==> config.mk <==
export PLATFORM = asap7
export DESIGN_NAME = wb_block_reader
export DESIGN_NICKNAME = d
export VERILOG_FILES = /design/src/rtl/wb_block_reader.sv
export SDC_FILE = /design/constraint.sdc
export NUM_CORES = 1
export LEC_CHECK = 0
export BUFFER_PORTS_ARGS = -buffer_cell BUFx2_ASAP7_75t_R
export CORE_MARGIN = 1
export CORE_UTILIZATION = 54
export CORNER = TC
export CTS_CLUSTER_DIAMETER = 15
export DETAILED_ROUTE_END_ITERATION = 8
export GPL_ROUTABILITY_DRIVEN = 0
export PLACE_DENSITY = 0.83
export RECOVER_POWER = 100
export SYNTH_ARGS = -nofsm -noshare
export SYNTH_HDL_FRONTEND = slang
export SYNTH_SLANG_ARGS = --single-unit
==> constraint.sdc <==
# times in ps, capacitances in fF
create_clock -name clk -period 450 [get_ports clk]
set_input_delay 90 -clock clk [delete_from_list [all_inputs] [get_ports clk]]
set_output_delay 90 -clock clk [all_outputs]
set_load 3 [all_outputs]
==> src/rtl/wb_block_reader.sv <==
// rtl/wb_block_reader.sv - Wishbone classic block reader streaming words to a valid/ready port
// Optional feature macro: WB_TIMEOUT_EN (ack watchdog, limit set by TIMEOUT)
module wb_block_reader #(
  parameter int ADDR_WIDTH = 32,
  parameter int LEN_WIDTH  = 16,
  parameter int TIMEOUT    = 255
) (
  input  logic                  clk,
  input  logic                  rst_n,
  input  logic                  start,
  input  logic [ADDR_WIDTH-1:0] base_adr,
  input  logic [LEN_WIDTH-1:0]  len,
  output logic                  busy,
  output logic                  done,
  output logic                  err,
  output logic [ADDR_WIDTH-1:0] wbm_adr_o,
  input  logic [31:0]           wbm_dat_i,
  output logic [3:0]            wbm_sel_o,
  output logic                  wbm_we_o,
  output logic                  wbm_cyc_o,
  output logic                  wbm_stb_o,
  input  logic                  wbm_ack_i,
  input  logic                  wbm_err_i,
  output logic [31:0]           m_data,
  output logic                  m_valid,
  input  logic                  m_ready
);

  typedef enum logic [1:0] {
    S_IDLE = 2'd0,
    S_REQ  = 2'd1,
    S_OUT  = 2'd2,
    S_FIN  = 2'd3
  } state_t;

  state_t                state_q, state_d;
  logic [ADDR_WIDTH-1:0] adr_q, adr_d;
  logic [LEN_WIDTH-1:0]  cnt_q, cnt_d;
  logic [31:0]           m_data_q, m_data_d;
  logic                  m_valid_q, m_valid_d;
  logic                  cyc_q, cyc_d;
  logic                  busy_q, busy_d;
  logic                  done_q, done_d;
  logic                  err_q, err_d;

`ifdef WB_TIMEOUT_EN
  localparam int TW = ($clog2(TIMEOUT + 1) > 8) ? $clog2(TIMEOUT + 1) : 8;
  logic [TW-1:0] tmo_q, tmo_d;
  logic          tmo_hit;
  // Watchdog fires on the last allowed REQ cycle so cyc is high exactly TIMEOUT cycles
  assign tmo_hit = (tmo_q == TW'(TIMEOUT - 1));
  logic unused_ok;
  assign unused_ok = ^base_adr[1:0];
`else
  logic unused_ok;
  assign unused_ok = ^{base_adr[1:0], 32'(TIMEOUT)};
`endif

  // Next-state and registered-output computation for the transfer FSM
  always_comb begin
    state_d   = state_q;
    adr_d     = adr_q;
    cnt_d     = cnt_q;
    m_data_d  = m_data_q;
    m_valid_d = m_valid_q;
    cyc_d     = cyc_q;
    busy_d    = busy_q;
    done_d    = 1'b0;
    err_d     = 1'b0;
`ifdef WB_TIMEOUT_EN
    tmo_d     = tmo_q;
`endif
    case (state_q)
      S_IDLE: begin
        if (start) begin
          if (len != '0) begin
            adr_d   = {base_adr[ADDR_WIDTH-1:2], 2'b00};
            cnt_d   = len;
            busy_d  = 1'b1;
            cyc_d   = 1'b1;
`ifdef WB_TIMEOUT_EN
            tmo_d   = '0;
`endif
            state_d = S_REQ;
          end else begin
            // Empty block: finish without touching the bus
            done_d  = 1'b1;
            state_d = S_FIN;
          end
        end
      end
      S_REQ: begin
        if (wbm_err_i) begin
          // Error takes priority over a simultaneous ack
          cyc_d   = 1'b0;
          busy_d  = 1'b0;
          done_d  = 1'b1;
          err_d   = 1'b1;
          state_d = S_FIN;
        end else if (wbm_ack_i) begin
          cyc_d     = 1'b0;
          m_data_d  = wbm_dat_i;
          m_valid_d = 1'b1;
          state_d   = S_OUT;
        end
`ifdef WB_TIMEOUT_EN
        else if (tmo_hit) begin
          cyc_d   = 1'b0;
          busy_d  = 1'b0;
          done_d  = 1'b1;
          err_d   = 1'b1;
          state_d = S_FIN;
        end else begin
          tmo_d = tmo_q + 1'b1;
        end
`endif
      end
      S_OUT: begin
        if (m_ready) begin
          m_valid_d = 1'b0;
          adr_d     = adr_q + ADDR_WIDTH'(4);
          cnt_d     = cnt_q - 1'b1;
          if (cnt_q == LEN_WIDTH'(1)) begin
            busy_d  = 1'b0;
            done_d  = 1'b1;
            state_d = S_FIN;
          end else begin
            cyc_d   = 1'b1;
`ifdef WB_TIMEOUT_EN
            tmo_d   = '0;
`endif
            state_d = S_REQ;
          end
        end
      end
      S_FIN: begin
        state_d = S_IDLE;
      end
      default: begin
        state_d = S_IDLE;
      end
    endcase
  end

  // State and output registers with synchronous active-low reset
  always_ff @(posedge clk) begin
    if (!rst_n) begin
      state_q   <= S_IDLE;
      adr_q     <= '0;
      cnt_q     <= '0;
      m_data_q  <= '0;
      m_valid_q <= 1'b0;
      cyc_q     <= 1'b0;
      busy_q    <= 1'b0;
      done_q    <= 1'b0;
      err_q     <= 1'b0;
`ifdef WB_TIMEOUT_EN
      tmo_q     <= '0;
`endif
    end else begin
      state_q   <= state_d;
      adr_q     <= adr_d;
      cnt_q     <= cnt_d;
      m_data_q  <= m_data_d;
      m_valid_q <= m_valid_d;
      cyc_q     <= cyc_d;
      busy_q    <= busy_d;
      done_q    <= done_d;
      err_q     <= err_d;
`ifdef WB_TIMEOUT_EN
      tmo_q     <= tmo_d;
`endif
    end
  end

  assign busy      = busy_q;
  assign done      = done_q;
  assign err       = err_q;
  assign wbm_adr_o = adr_q;
  assign wbm_sel_o = 4'hF;
  assign wbm_we_o  = 1'b0;
  assign wbm_cyc_o = cyc_q;
  assign wbm_stb_o = cyc_q;
  assign m_data    = m_data_q;
  assign m_valid   = m_valid_q;

endmodule

After elaboration in Yosys (flattened, before gate mapping)
Index checks and enable logic that the tools add are counted.
{"block": "word_totals", "out_inout_bits": 75, "word_cells": 73, "regBits": 87, "input_bits": 86}
{"block": "op_classes", "eq_ne": 13, "bitwise_logic": 1, "muxes": 36, "n_addsub": 2, "n_reduce_logical": 12}
{"operator": "two-way mux 32 bit", "count": 3}
{"operator": "case mux 32 bit (2 select lines)", "count": 1}
{"operator": "two-way mux 16 bit", "count": 3}
{"operator": "adder 32 x 3 -> 32 bit, second input constant", "count": 1}
{"operator": "case mux 16 bit (2 select lines)", "count": 1}
{"operator": "two-way mux 1 bit", "count": 17}
{"operator": "equality test 16 x 1 -> 1 bit, second input constant", "count": 1}
{"operator": "inequality test 2 bit, second input constant", "count": 8}
{"operator": "nonzero test 16 bit", "count": 1}
{"operator": "subtractor 16 x 1 -> 16 bit, second input constant", "count": 1}
{"operator": "two-way mux 2 bit", "count": 6}
{"operator": "AND reduction 6 bit", "count": 2}
{"operator": "case mux 1 bit (3 select lines)", "count": 3}
{"operator": "case mux 2 bit (4 select lines)", "count": 1}
{"operator": "AND reduction 4 bit", "count": 2}
{"operator": "AND reduction 3 bit", "count": 2}
{"operator": "equality test 2 bit, second input constant", "count": 2}
{"operator": "nonzero test 2 bit", "count": 2}
{"operator": "inequality test 3 bit, second input constant", "count": 1}
{"operator": "nonzero test 3 bit", "count": 1}
{"operator": "equality test 2 x 1 -> 1 bit, second input constant", "count": 1}
{"operator": "zero test 2 bit", "count": 1}
{"operator": "case mux 1 bit (2 select lines)", "count": 1}
{"operator": "AND reduction 2 bit", "count": 1}
{"operator": "NOT 1 bit", "count": 1}

Longest topological paths before layout
Gate-level depths: netlist (run 1).
{"block": "depth", "word_depth": 4, "ltp_mapped": 8, "depth_no_buf": 5}

Worst setup path after synthesis (run 1)
No wires, ideal clock.
{"block": "synth_path", "path_type": "in2reg", "start": "input len[9]", "end": "register cnt_q[1]", "setup_time_ps": 18.0, "path_buffers": 2, "path_stages": 7, "arrival_ps": 305.9, "slack_ps": 126.1, "required_time_ps": 432.0, "path_cell_list": "OR4x1 OR3x1 OA21x2 BUFx2 BUFx2 AOI21x1 OA21x2"}
{"block": "synth_via", "elab_chain_len": 3}
{"item": "start: declaration", "line_no": "12", "text": "input logic [LEN_WIDTH-1:0] len,"}
{"item": "nonzero test 16 bit", "line_no": "76", "text": "if (len != '0) begin"}
{"item": "inequality test 2 bit (no line)"}
{"item": "AND reduction 4 bit (no line)"}
{"item": "end signal: assignment", "line_no": "163", "text": "cnt_q <= cnt_d;"}
{"item": "end: declaration", "line_no": "38", "text": "logic [LEN_WIDTH-1:0] cnt_q, cnt_d;"}
Every way passes these cells.
A chain may end at the register's enable or synchronous reset.

Final worst setup path (run 1)
{"block": "layout_path", "start": "register state_q[1]", "end": "register adr_q[24], in the netlist wbm_adr_o[24]"}
{"block": "layout_via", "elab_chain_len": 3, "word_cells_on_any_way": 8, "cone_classes": "4 x eq/ne; 1 x mux; 3 x reduce/logical"}
{"item": "start: declaration", "line_no": "36", "text": "state_t state_q, state_d;"}
{"item": "start signal: assignment", "line_no": "161", "text": "state_q <= state_d;"}
{"item": "equality test 2 bit / zero test 2 bit (equally long branches)", "line_no": "73", "text": "case (state_q)"}
{"item": "inequality test 2 bit (no line) / nonzero test 2 bit (equally long branches)"}
{"item": "AND reduction 4 bit (no line)"}
{"item": "end signal: assignment", "line_no": "162", "text": "adr_q <= adr_d;"}
{"item": "end: declaration", "line_no": "37", "text": "logic [ADDR_WIDTH-1:0] adr_q, adr_d;"}
Several ways; a longest one is shown, not always the timed one.

==> results of run 1 <==
worst max path at each step:
| stage | from | end | slack [ps] | cells past startpoint |
|---|---|---|---|---|
| 2_1_floorplan | len[9] | cnt_q[1] | 126 | 7 |
| 3_3_place_gp | len[9] | cnt_q[13] | 82 | 7 |
| 3_5_place_dp | len[9] | cnt_q[13] | 80 | 7 |
| 4_1_cts | wbm_adr_o[2] | wbm_adr_o[31] | 94 | 5 |
| 5_1_grt | state_q[1] | wbm_adr_o[25] | 71 | 6 |
| 6_report | state_q[1] | wbm_adr_o[24] | 85 | 6 |
power breakdown:
| part | switching [mW] | internal, mW | leakage [nW] | total (mW) |
|---|---|---|---|---|
| clock network | 0.0808 | 0.122 | 3.96 | 0.203 |
| logic | 0.152 | 0.126 | 55.4 | 0.278 |
| registers | 0.0282 | 0.271 | 19.0 | 0.299 |
cell families (layout without fill, tap and decap cells):
family | count (synthesis) | after routing | synth area share (%)
buffers and inverters | 135 | 267 | 10.3
other | 2 | 7 | 0.122
DFF | 85 | 85 | 34.7
and+or+nand+nor | 179 | 179 | 23.1
AOI/OAI and AO/OA | 211 | 211 | 31.9
Yosys cell counts (2+ instances only):
cell,number
OA21x2,50
AO22x1,2
OAI22x1,4
AO32x1,10
OR4x1,21
OR3x1,29
NOR3x1,2
AOI21x1,27
OA211x2,44
AND4x1,8
AND3x1,19
AO21x1,55
BUFx3,2
AND2x2,19
AND5x1,6
AO221x1,2
OR2x2,43
OAI21x1,13
NOR2x1,4
NAND2x1,25
BUFx2,47
DFFHQNx1,85
INVx1,86
OR5x1,3
state kept, by name, summed over array words and instances, names as in the netlist:
| register | flops |
|---|---|
| busy | 1 |
| cnt_q | 16 |
| done | 1 |
| err | 1 |
| m_data | 32 |
| m_valid | 1 |
| state_q | 2 |
| wbm_adr_o | 30 |
| wbm_cyc_o | 1 |
stage by stage:
step	cell area, um^2	total power, mW	utilization [%]
global placement	83.0	0.583	63.9
CTS	85.7	0.781	66.0
global route	85.6	0.802	65.9
detailed placement	83.0	0.587	63.9
floorplan	71.7	0.529	-
finish	85.6	0.779	65.9
area by class of cell:
| class | count | area (um^2) |
|---|---|---|
| clock buffer | 14 | 2.64 |
| clock inverter | 1 | 0.102 |
| multi-input combinational | 390 | 39.3 |
| tap | 84 | 2.45 |
| fill | 688 | 44.3 |
| sequential | 85 | 24.8 |
| tie | 7 | 0.306 |
| inverter | 86 | 3.76 |
| timing repair buffer | 166 | 12.3 |
layout by cell type, fill, tap and decap left out, drive strengths merged:
cell,instances
AND5,6
NOR3,2
TIEHI,4
OAI21,13
BUF,180
AO221,2
AOI211,1
NOR2,4
TIELO,3
OR4,21
OR2,43
AO22,2
OR3,29
OAI22,4
NAND2,25
AO31,1
DFFHQN,85
OR5,3
AOI22,1
AOI221,1
AND2,19
OA21,50
AO21,55
OA211,44
AND4,8
AOI21,27
AND3,19
AO32,10
INV,87
per-layer routing:
| metal | GRT usage [%] | vias to the layer above |
|---|---|---|
| M7 | 0 | - |
| M6 | 0 | 2 |
| M5 | 4.20 | 2 |
| M4 | 3.69 | 80 |
| M3 | 20.6 | 491 |
| M2 | 26.4 | 3202 |
| M1 | - | 2385 |
==> impl_results.md, run 1 <==
* CTS resizes at 0
* Top cell by count, worst path: OA21x2
* WHS at 45.8 ps
* Fmax at 2740 MHz
* Power Dens Cells at 9110 nW/um^2
* Synth area leaders: DFFHQNx1, OA211x2, OA21x2, AO21x1, INVx1
* Clock root cell: BUFx4
* Max VDD drop at 3.13 mV
* Clk_skew at 4.34 ps
* 1st-iter DRT viols at 156
* Max Buffers Root-to-Sink at 2
* DP HPWL at 1250 um
* Reg2reg setup slack at 85 ps
* Cts hold-fix bufs at 0
* Final setup fails at 0
* Post-CTS Setup Inserts at 0
* N_diodes at 0
* Max incr delay on CP at 72 ps
* Worst Tran Pin Value at 196 ps
* Largest net degree at the start of global routing at 37
* DR DRC count at 0
* Slowest CP cell: DFFHQNx1
* GR Util All Layers at 11.2%
* Post-Route WL at 1680 um
* M3 Wirelength at 755 um
* Core area at 130 um^2
* Synth Area per Inst at 0.117 um^2
* Row cnt at 42
* Area growth syn-to-layout at 19.7%
* Setup crit end kind: flip-flop
* M2 wire length at 628 um
* Cell Chain, Critical Path: INVx1, OA211x2, OA21x2, BUFx2, OA21x2, OA21x2
* Worst r2r path cells at 6
* Synth warnings at 1
* Hold worst-path end: err
* Final Max Slew Viols at 0
* First-pass GRT wire length at 2660 um
* Synth top area share at 34.7%
* Outcome: complete, no violations
* Vias in the first global route at 5744
* Unrepaired setup endpoints after global routing: no
* Worst-path maximum fanout at 21
* Reg clk slew, reported paths at 27 ps
* DP Cell Count at 818
* CP Class: flip-flop to flip-flop
* CP arrival at 419 ps
* Via density at 7.40
* Detailed Routing Iterations Pass 1 at 4
* Setup TNS at 0 ps
* Hold Fails Final Rpt at 0
* Cell taking the most area after synthesis: DFFHQNx1
* DP Worst Slack at 79.8 ps
* CTS sink cnt at 85
* CTS tree: done
* Finished Layout Cells at 833
* Synth Register Bits at 85
* Share of cells above drive strength 1 at 45.1%
* Worst Path Required at 504 ps
* Synth cell types at 30
* Htree depth at 3
* Max Cap Violations at 0
* Origin of the critical flop-to-flop path: state_q[1]
* Worst r2r dst: wbm_adr_o[24]
* Post-DR wirelength/cell at 2.02 um
* Routed Antenna Nets at 0
* Worst setup margin at 85.2 ps
* Initial Util at 55.1%
* Die W at 13.5 um
* Hold path startpoint: wbm_err_i
* Die Y at 13.5 um
* Post-Syn Area at 71.5 um^2
* Crit path time final at 365 ps
* Crit share post-route at 81.1%
* Leakage at 78.4 nW
* Hold Path Stages at 2
* Gate Count Post-Synth at 612
* I/O pin total at 161
* Worst-skew pair later-pin latency at 65 ps
* Vias at 6162
* Synth async-reset ratio at 0%
* Cts bufs inserted at 9
* IO Port Bufs at 151
* DIE AREA at 182 um^2
* M4 routed WL at 215 um
* Max-slew headroom at 38.9%
* Hold crit path type: primary input to flip-flop
* Nets at 831
* Critical Path Start Type: flip-flop
* Critical path's top delay family: compound AO/OA/AOI/OAI gates
* Sequential fraction of the synthesis area at 34.7%
* CP Buf/Inv Count at 2
* Post-synth top flop: DFFHQNx1
* Total grt overflow at 0
Power figures use the tool's default switching activity.
==> run 2: changes to the inputs <==
Clock period 450 ps to 370 ps, I/O delays scaled along.
==> impl_results.md, run 2 (same netlist as run 1, synthesis figures left out) <==
* Most common cell after layout, fill and taps aside: BUFx2
* Worst Tran Pin Value at 124 ps
* Reg clk slew, reported paths at 30 ps
* Post-CTS Setup Inserts at 0
* Worst r2r path cells at 7
* Die W at 13.5 um
* Fmax at 2880 MHz
* Post-Route WL at 1690 um
* GR peak layer: M2
* First-pass GRT wire length at 2680 um
* Post-Route Utilization at 66.2%
* Area of the multi-input gates at 39.3 um^2
* Cts bufs inserted at 9
* M4 GRT Util at 3.49%
* Final setup fails at 0
* Outcome: complete, no violations
* Setup TNS at 0 ps
* Setup crit end kind: flip-flop
* Vias in the first global route at 5714
* CTS tree: done
* Hold path startpoint: wbm_err_i
* Share of cells above drive strength 1 at 45.3%
* Critical path's top delay family: buffers and inverters
* Max Buffers Root-to-Sink at 2
* Initial Util at 55.1%
* Hold Path Stages at 2
* Row cnt at 42
* Die Y at 13.5 um
* Power Total at 920 uW
* N_diodes at 0
* Reg2reg setup slack at 22 ps
* Post-DR wirelength/cell at 2.02 um
* Leakage at 78.5 nW
* Crit share post-route at 93.9%
* Routed Antenna Nets at 0
* Cell Chain, Critical Path: INVx1, BUFx2, NAND2x1, BUFx2, AND2x2, OA211x2, OA21x2
* Max-slew headroom at 61.2%
* 1st-iter DRT viols at 123
* Worst-path maximum fanout at 27
* DIE AREA at 182 um^2
* Max FFs per register at 32
* Htree depth at 3
* I/O pin total at 161
* CP Class: flip-flop to flip-flop
* Filler Cell Count at 712
* Total grt overflow at 0
* Final Max Slew Viols at 0
* Area growth syn-to-layout at 20.2%
* Unrepaired setup endpoints after global routing: no
* Origin of the critical flop-to-flop path: state_q[1]
* Placed Area at 83.4 um^2
* WHS at 26.6 ps
* IO Port Bufs at 151
* Detailed Routing Iterations Pass 1 at 4
* Cts hold-fix bufs at 0
* Crit path time final at 348 ps
* CP arrival at 402 ps
* Register area at 24.8 um^2
* Commonest non-fill, non-tap cells in the layout: BUFx2, INVx1, DFFHQNx1
* Via density at 7.40
* CP Buf/Inv Count at 3
* Hold worst-path end: err
* Power Dens Cells at 10700 nW/um^2
* DP HPWL at 1230 um
* CTS sink cnt at 85
* Clock root cell: BUFx4
* M2 Resource Use GR at 26.4%
* M3 GRT Util at 21.2%
* Nets at 833
* DR DRC count at 0
* Slowest CP cell: DFFHQNx1
* Critical Path Start Type: flip-flop
* GR Util All Layers at 11.3%
* Max incr delay on CP at 79 ps
* Hold crit path type: primary input to flip-flop
* Clk_skew at 5.52 ps
* CTS resizes at 0
* Worst-skew pair later-pin latency at 67 ps
* Hold Fails Final Rpt at 0
* Top cell by count, worst path: BUFx2
* Worst r2r dst: cnt_q[13]
* Max Cap Violations at 0
* Vias at 6183
* Worst Path Required at 424 ps
* Max VDD drop at 3.82 mV
* Largest net degree at the start of global routing at 73
* Core area at 130 um^2
* Post-route cell area at 86.0 um^2
## run 2: changes by cell type in the layout (fill, tap and decap cells not counted), sizes merged
cell,before,now
CKINVDC,0,2
INV,87,89
BUF,180,179
## run 2: through the flow
step / worst slack [ps] / std cells
2_1_floorplan: 62.1 / 617
3_3_place_gp: 44.2 / 820
3_5_place_dp: 42.2 / 820
4_1_cts: 40.1 / 836
5_1_grt: 16.1 / 836
6_report: 22.4 / 836
## run 2: layout make-up
| cell class | instances | share of cell area [%] |
|---|---|---|
| sequential | 85 | 28.8 |
| tie | 7 | 0.356 |
| clock inverter | 5 | 1.09 |
| tap | 84 | 2.85 |
| clock buffer | 11 | 2.09 |
| timing repair buffer | 168 | 14.7 |
| inverter | 86 | 4.38 |
| multi-input combinational | 390 | 45.7 |
## run 2: how the worst max path moves through the flow
stage,from,end,slack (ps),cells after the start
5_1_grt,state_q[1],cnt_q[6],16,7
3_5_place_dp,wbm_adr_o[2],wbm_adr_o[18],42,6
6_report,state_q[1],cnt_q[13],22,7
4_1_cts,wbm_adr_o[2],wbm_adr_o[16],40,6
3_3_place_gp,wbm_adr_o[2],wbm_adr_o[18],44,6
2_1_floorplan,len[9],cnt_q[1],62,7
## run 2: routing by layer
metal,vias up,routed length [um]
M1,2390,-
M3,512,763
M6,0,0
M2,3204,615
M4,77,229
M5,0,77
M7,-,0
## run 2: power by group
part | switching [mW] | internal (mW)
clock | 0.109 | 0.106
combinational | 0.186 | 0.156
sequential | 0.0348 | 0.329
total | 0.329 | 0.591
==> run 3: changes to the inputs <==
Settings changed: ABC_AREA set to 1, PLACE_DENSITY 0.83 to 0.82.
Clock period 370 ps to 450 ps, I/O delays scaled along.
==> impl_results.md, run 3 <==
* Post-CTS Setup Inserts at 0
* Finished Layout Cells at 948
* Max incr delay on CP at 97 ps
* Most common cell after layout, fill and taps aside: BUFx2
* Fmax at 2620 MHz
* Worst-skew pair later-pin latency at 67 ps
* Crit share post-route at 84.8%
* DIE AREA at 204 um^2
* N_diodes at 0
* Total grt overflow at 0
* Max FFs per register at 32
* Commonest non-fill, non-tap cells in the layout: BUFx2, INVx1, OA21x2
* Power Dens Cells at 11900 nW/um^2
* Crit path time final at 382 ps
* Max Cap Violations at 0
* Worst-path maximum fanout at 33
* IO Port Bufs at 151
* Gate Count Post-Synth at 721
* Outcome: complete, no violations
* Synth warnings at 1
* Cell Chain, Critical Path: INVx1, NOR2x1, AND3x1, BUFx2, OA21x2, OA21x2
* Synth area leaders: DFFHQNx1, OA21x2, NAND2x1, NOR2x1, AOI21x1
* Synth async-reset ratio at 0%
* Largest net degree at the start of global routing at 52
* Unrepaired setup endpoints after global routing: no
* I/O pin total at 161
* Critical Path Start Type: flip-flop
* Vias in the first global route at 6072
* Post-DR wirelength/cell at 1.83 um
* Die Y at 14.3 um
* CP Class: flip-flop to flip-flop
* Count leader, synth: INVx1
* First-pass GRT wire length at 2830 um
* CP arrival at 436 ps
* Nets at 939
* Detailed Routing Iterations Pass 1 at 3
* Max-slew headroom at 32.6%
* Die W at 14.3 um
* Post-Route WL at 1740 um
* Cts hold-fix bufs at 0
* Clk_skew at 4.79 ps
* Leakage at 80.8 nW
* 1st-iter DRT viols at 136
* Final Max Slew Viols at 0
* Sequential fraction of the synthesis area at 30.5%
* CTS resizes at 0
* Synth cell types at 30
* Reg clk slew, reported paths at 29 ps
* DP HPWL at 1290 um
* DR DRC count at 0
* Share of cells above drive strength 1 at 37.1%
* Top cell by count, worst path: OA21x2
* Post-synth top flop: DFFHQNx1
* Synth top area share at 30.5%
* CP Buf/Inv Count at 2
* Slowest CP cell: DFFHQNx1
* Critical path's top delay family: buffers and inverters
* CTS tree: done
* Commonest cells post-synth: INVx1, OA21x2, DFFHQNx1
* Initial Util at 54.8%
* Core area at 148 um^2
* Post-Syn Area at 81.3 um^2
* Row cnt at 45
* Routed Antenna Nets at 0
* Synth Register Bits at 85
* Area growth syn-to-layout at 16.0%
* Htree depth at 3
* Setup TNS at 0 ps
* Via density at 6.67
* Hold Fails Final Rpt at 0
* Cell taking the most area after synthesis: DFFHQNx1
* Cts bufs inserted at 9
* Synth Area per Inst at 0.113 um^2
* CTS sink cnt at 85
* Hold crit path type: primary input to flip-flop
* Max Buffers Root-to-Sink at 2
* Reg2reg setup slack at 68 ps
* Clock root cell: BUFx4
* GR Util All Layers at 10.6%
* Vias at 6325
* Worst Tran Pin Value at 216 ps
* Worst Path Required at 505 ps
* Setup crit end kind: flip-flop
* Max VDD drop at 3.42 mV
* Final setup fails at 0
* DP Cell Count at 932
==> run 3: cell families (layout without fill, tap and decap cells) <==
group                     Yosys count  in the layout  share of synthesized area [%]
other                               2              7                          0.108
AOI/OAI and AO/OA                 240            240                           31.5
xor gates and xnor gates            6              6                           1.18
buffers and inverters             150            282                           10.1
and+or+nand+nor                   238            238                           26.7
DFF                                85             85                           30.5
==> run 3: through the flow <==
step	power, mW	utilization (%)	hold WS [ps]	cell area, um^2	setup WS (ps)
after global placement	1.00	62.5	53.4	92.6	114
final	1.13	63.6	41.7	94.4	68.2
after detailed placement	1.01	62.5	55.9	92.6	112
after floorplan	0.916	-	51.4	81.5	162
after CTS	1.13	63.7	40.3	94.4	111
after global routing	1.17	63.6	34.5	94.4	55.3
==> run 3: report_power, final <==
part	internal, mW	switching (mW)	total [mW]
combinational	0.247	0.350	0.597
clock	0.0460	0.0856	0.132
sequential	0.331	0.0664	0.397
total	0.623	0.502	1.13
==> run 3: layer usage <==
| layer | wire length [um] | global-route usage (%) | vias up |
|---|---|---|---|
| M7 | 0 | 0 | - |
| M6 | 0 | 0 | 0 |
| M5 | 98 | 4.70 | 0 |
| M4 | 184 | 3.84 | 105 |
| M3 | 796 | 20.0 | 392 |
| M2 | 659 | 23.3 | 3261 |
| M1 | - | - | 2567 |
==> run 3: worst paths after layout <==
path	cells past startpoint	startpoint	to
max	6	state_q[1]	m_data[27]
min	2	wbm_dat_i[5]	m_data[5]
max reg2reg	6	state_q[1]	m_data[27]
min reg2reg	1	wbm_cyc_o	wbm_cyc_o
==> run 3: area by class of cell <==
type | instances | area (um^2)
tie cells | 7 | 0.306
well taps | 90 | 2.62
fillers | 893 | 53.9
repair buffers | 159 | 11.9
flip-flops and latches | 85 | 24.8
multi-input cells | 484 | 48.2
clock inverters | 6 | 0.773
inverters | 107 | 4.74
clock buffers | 10 | 0.991
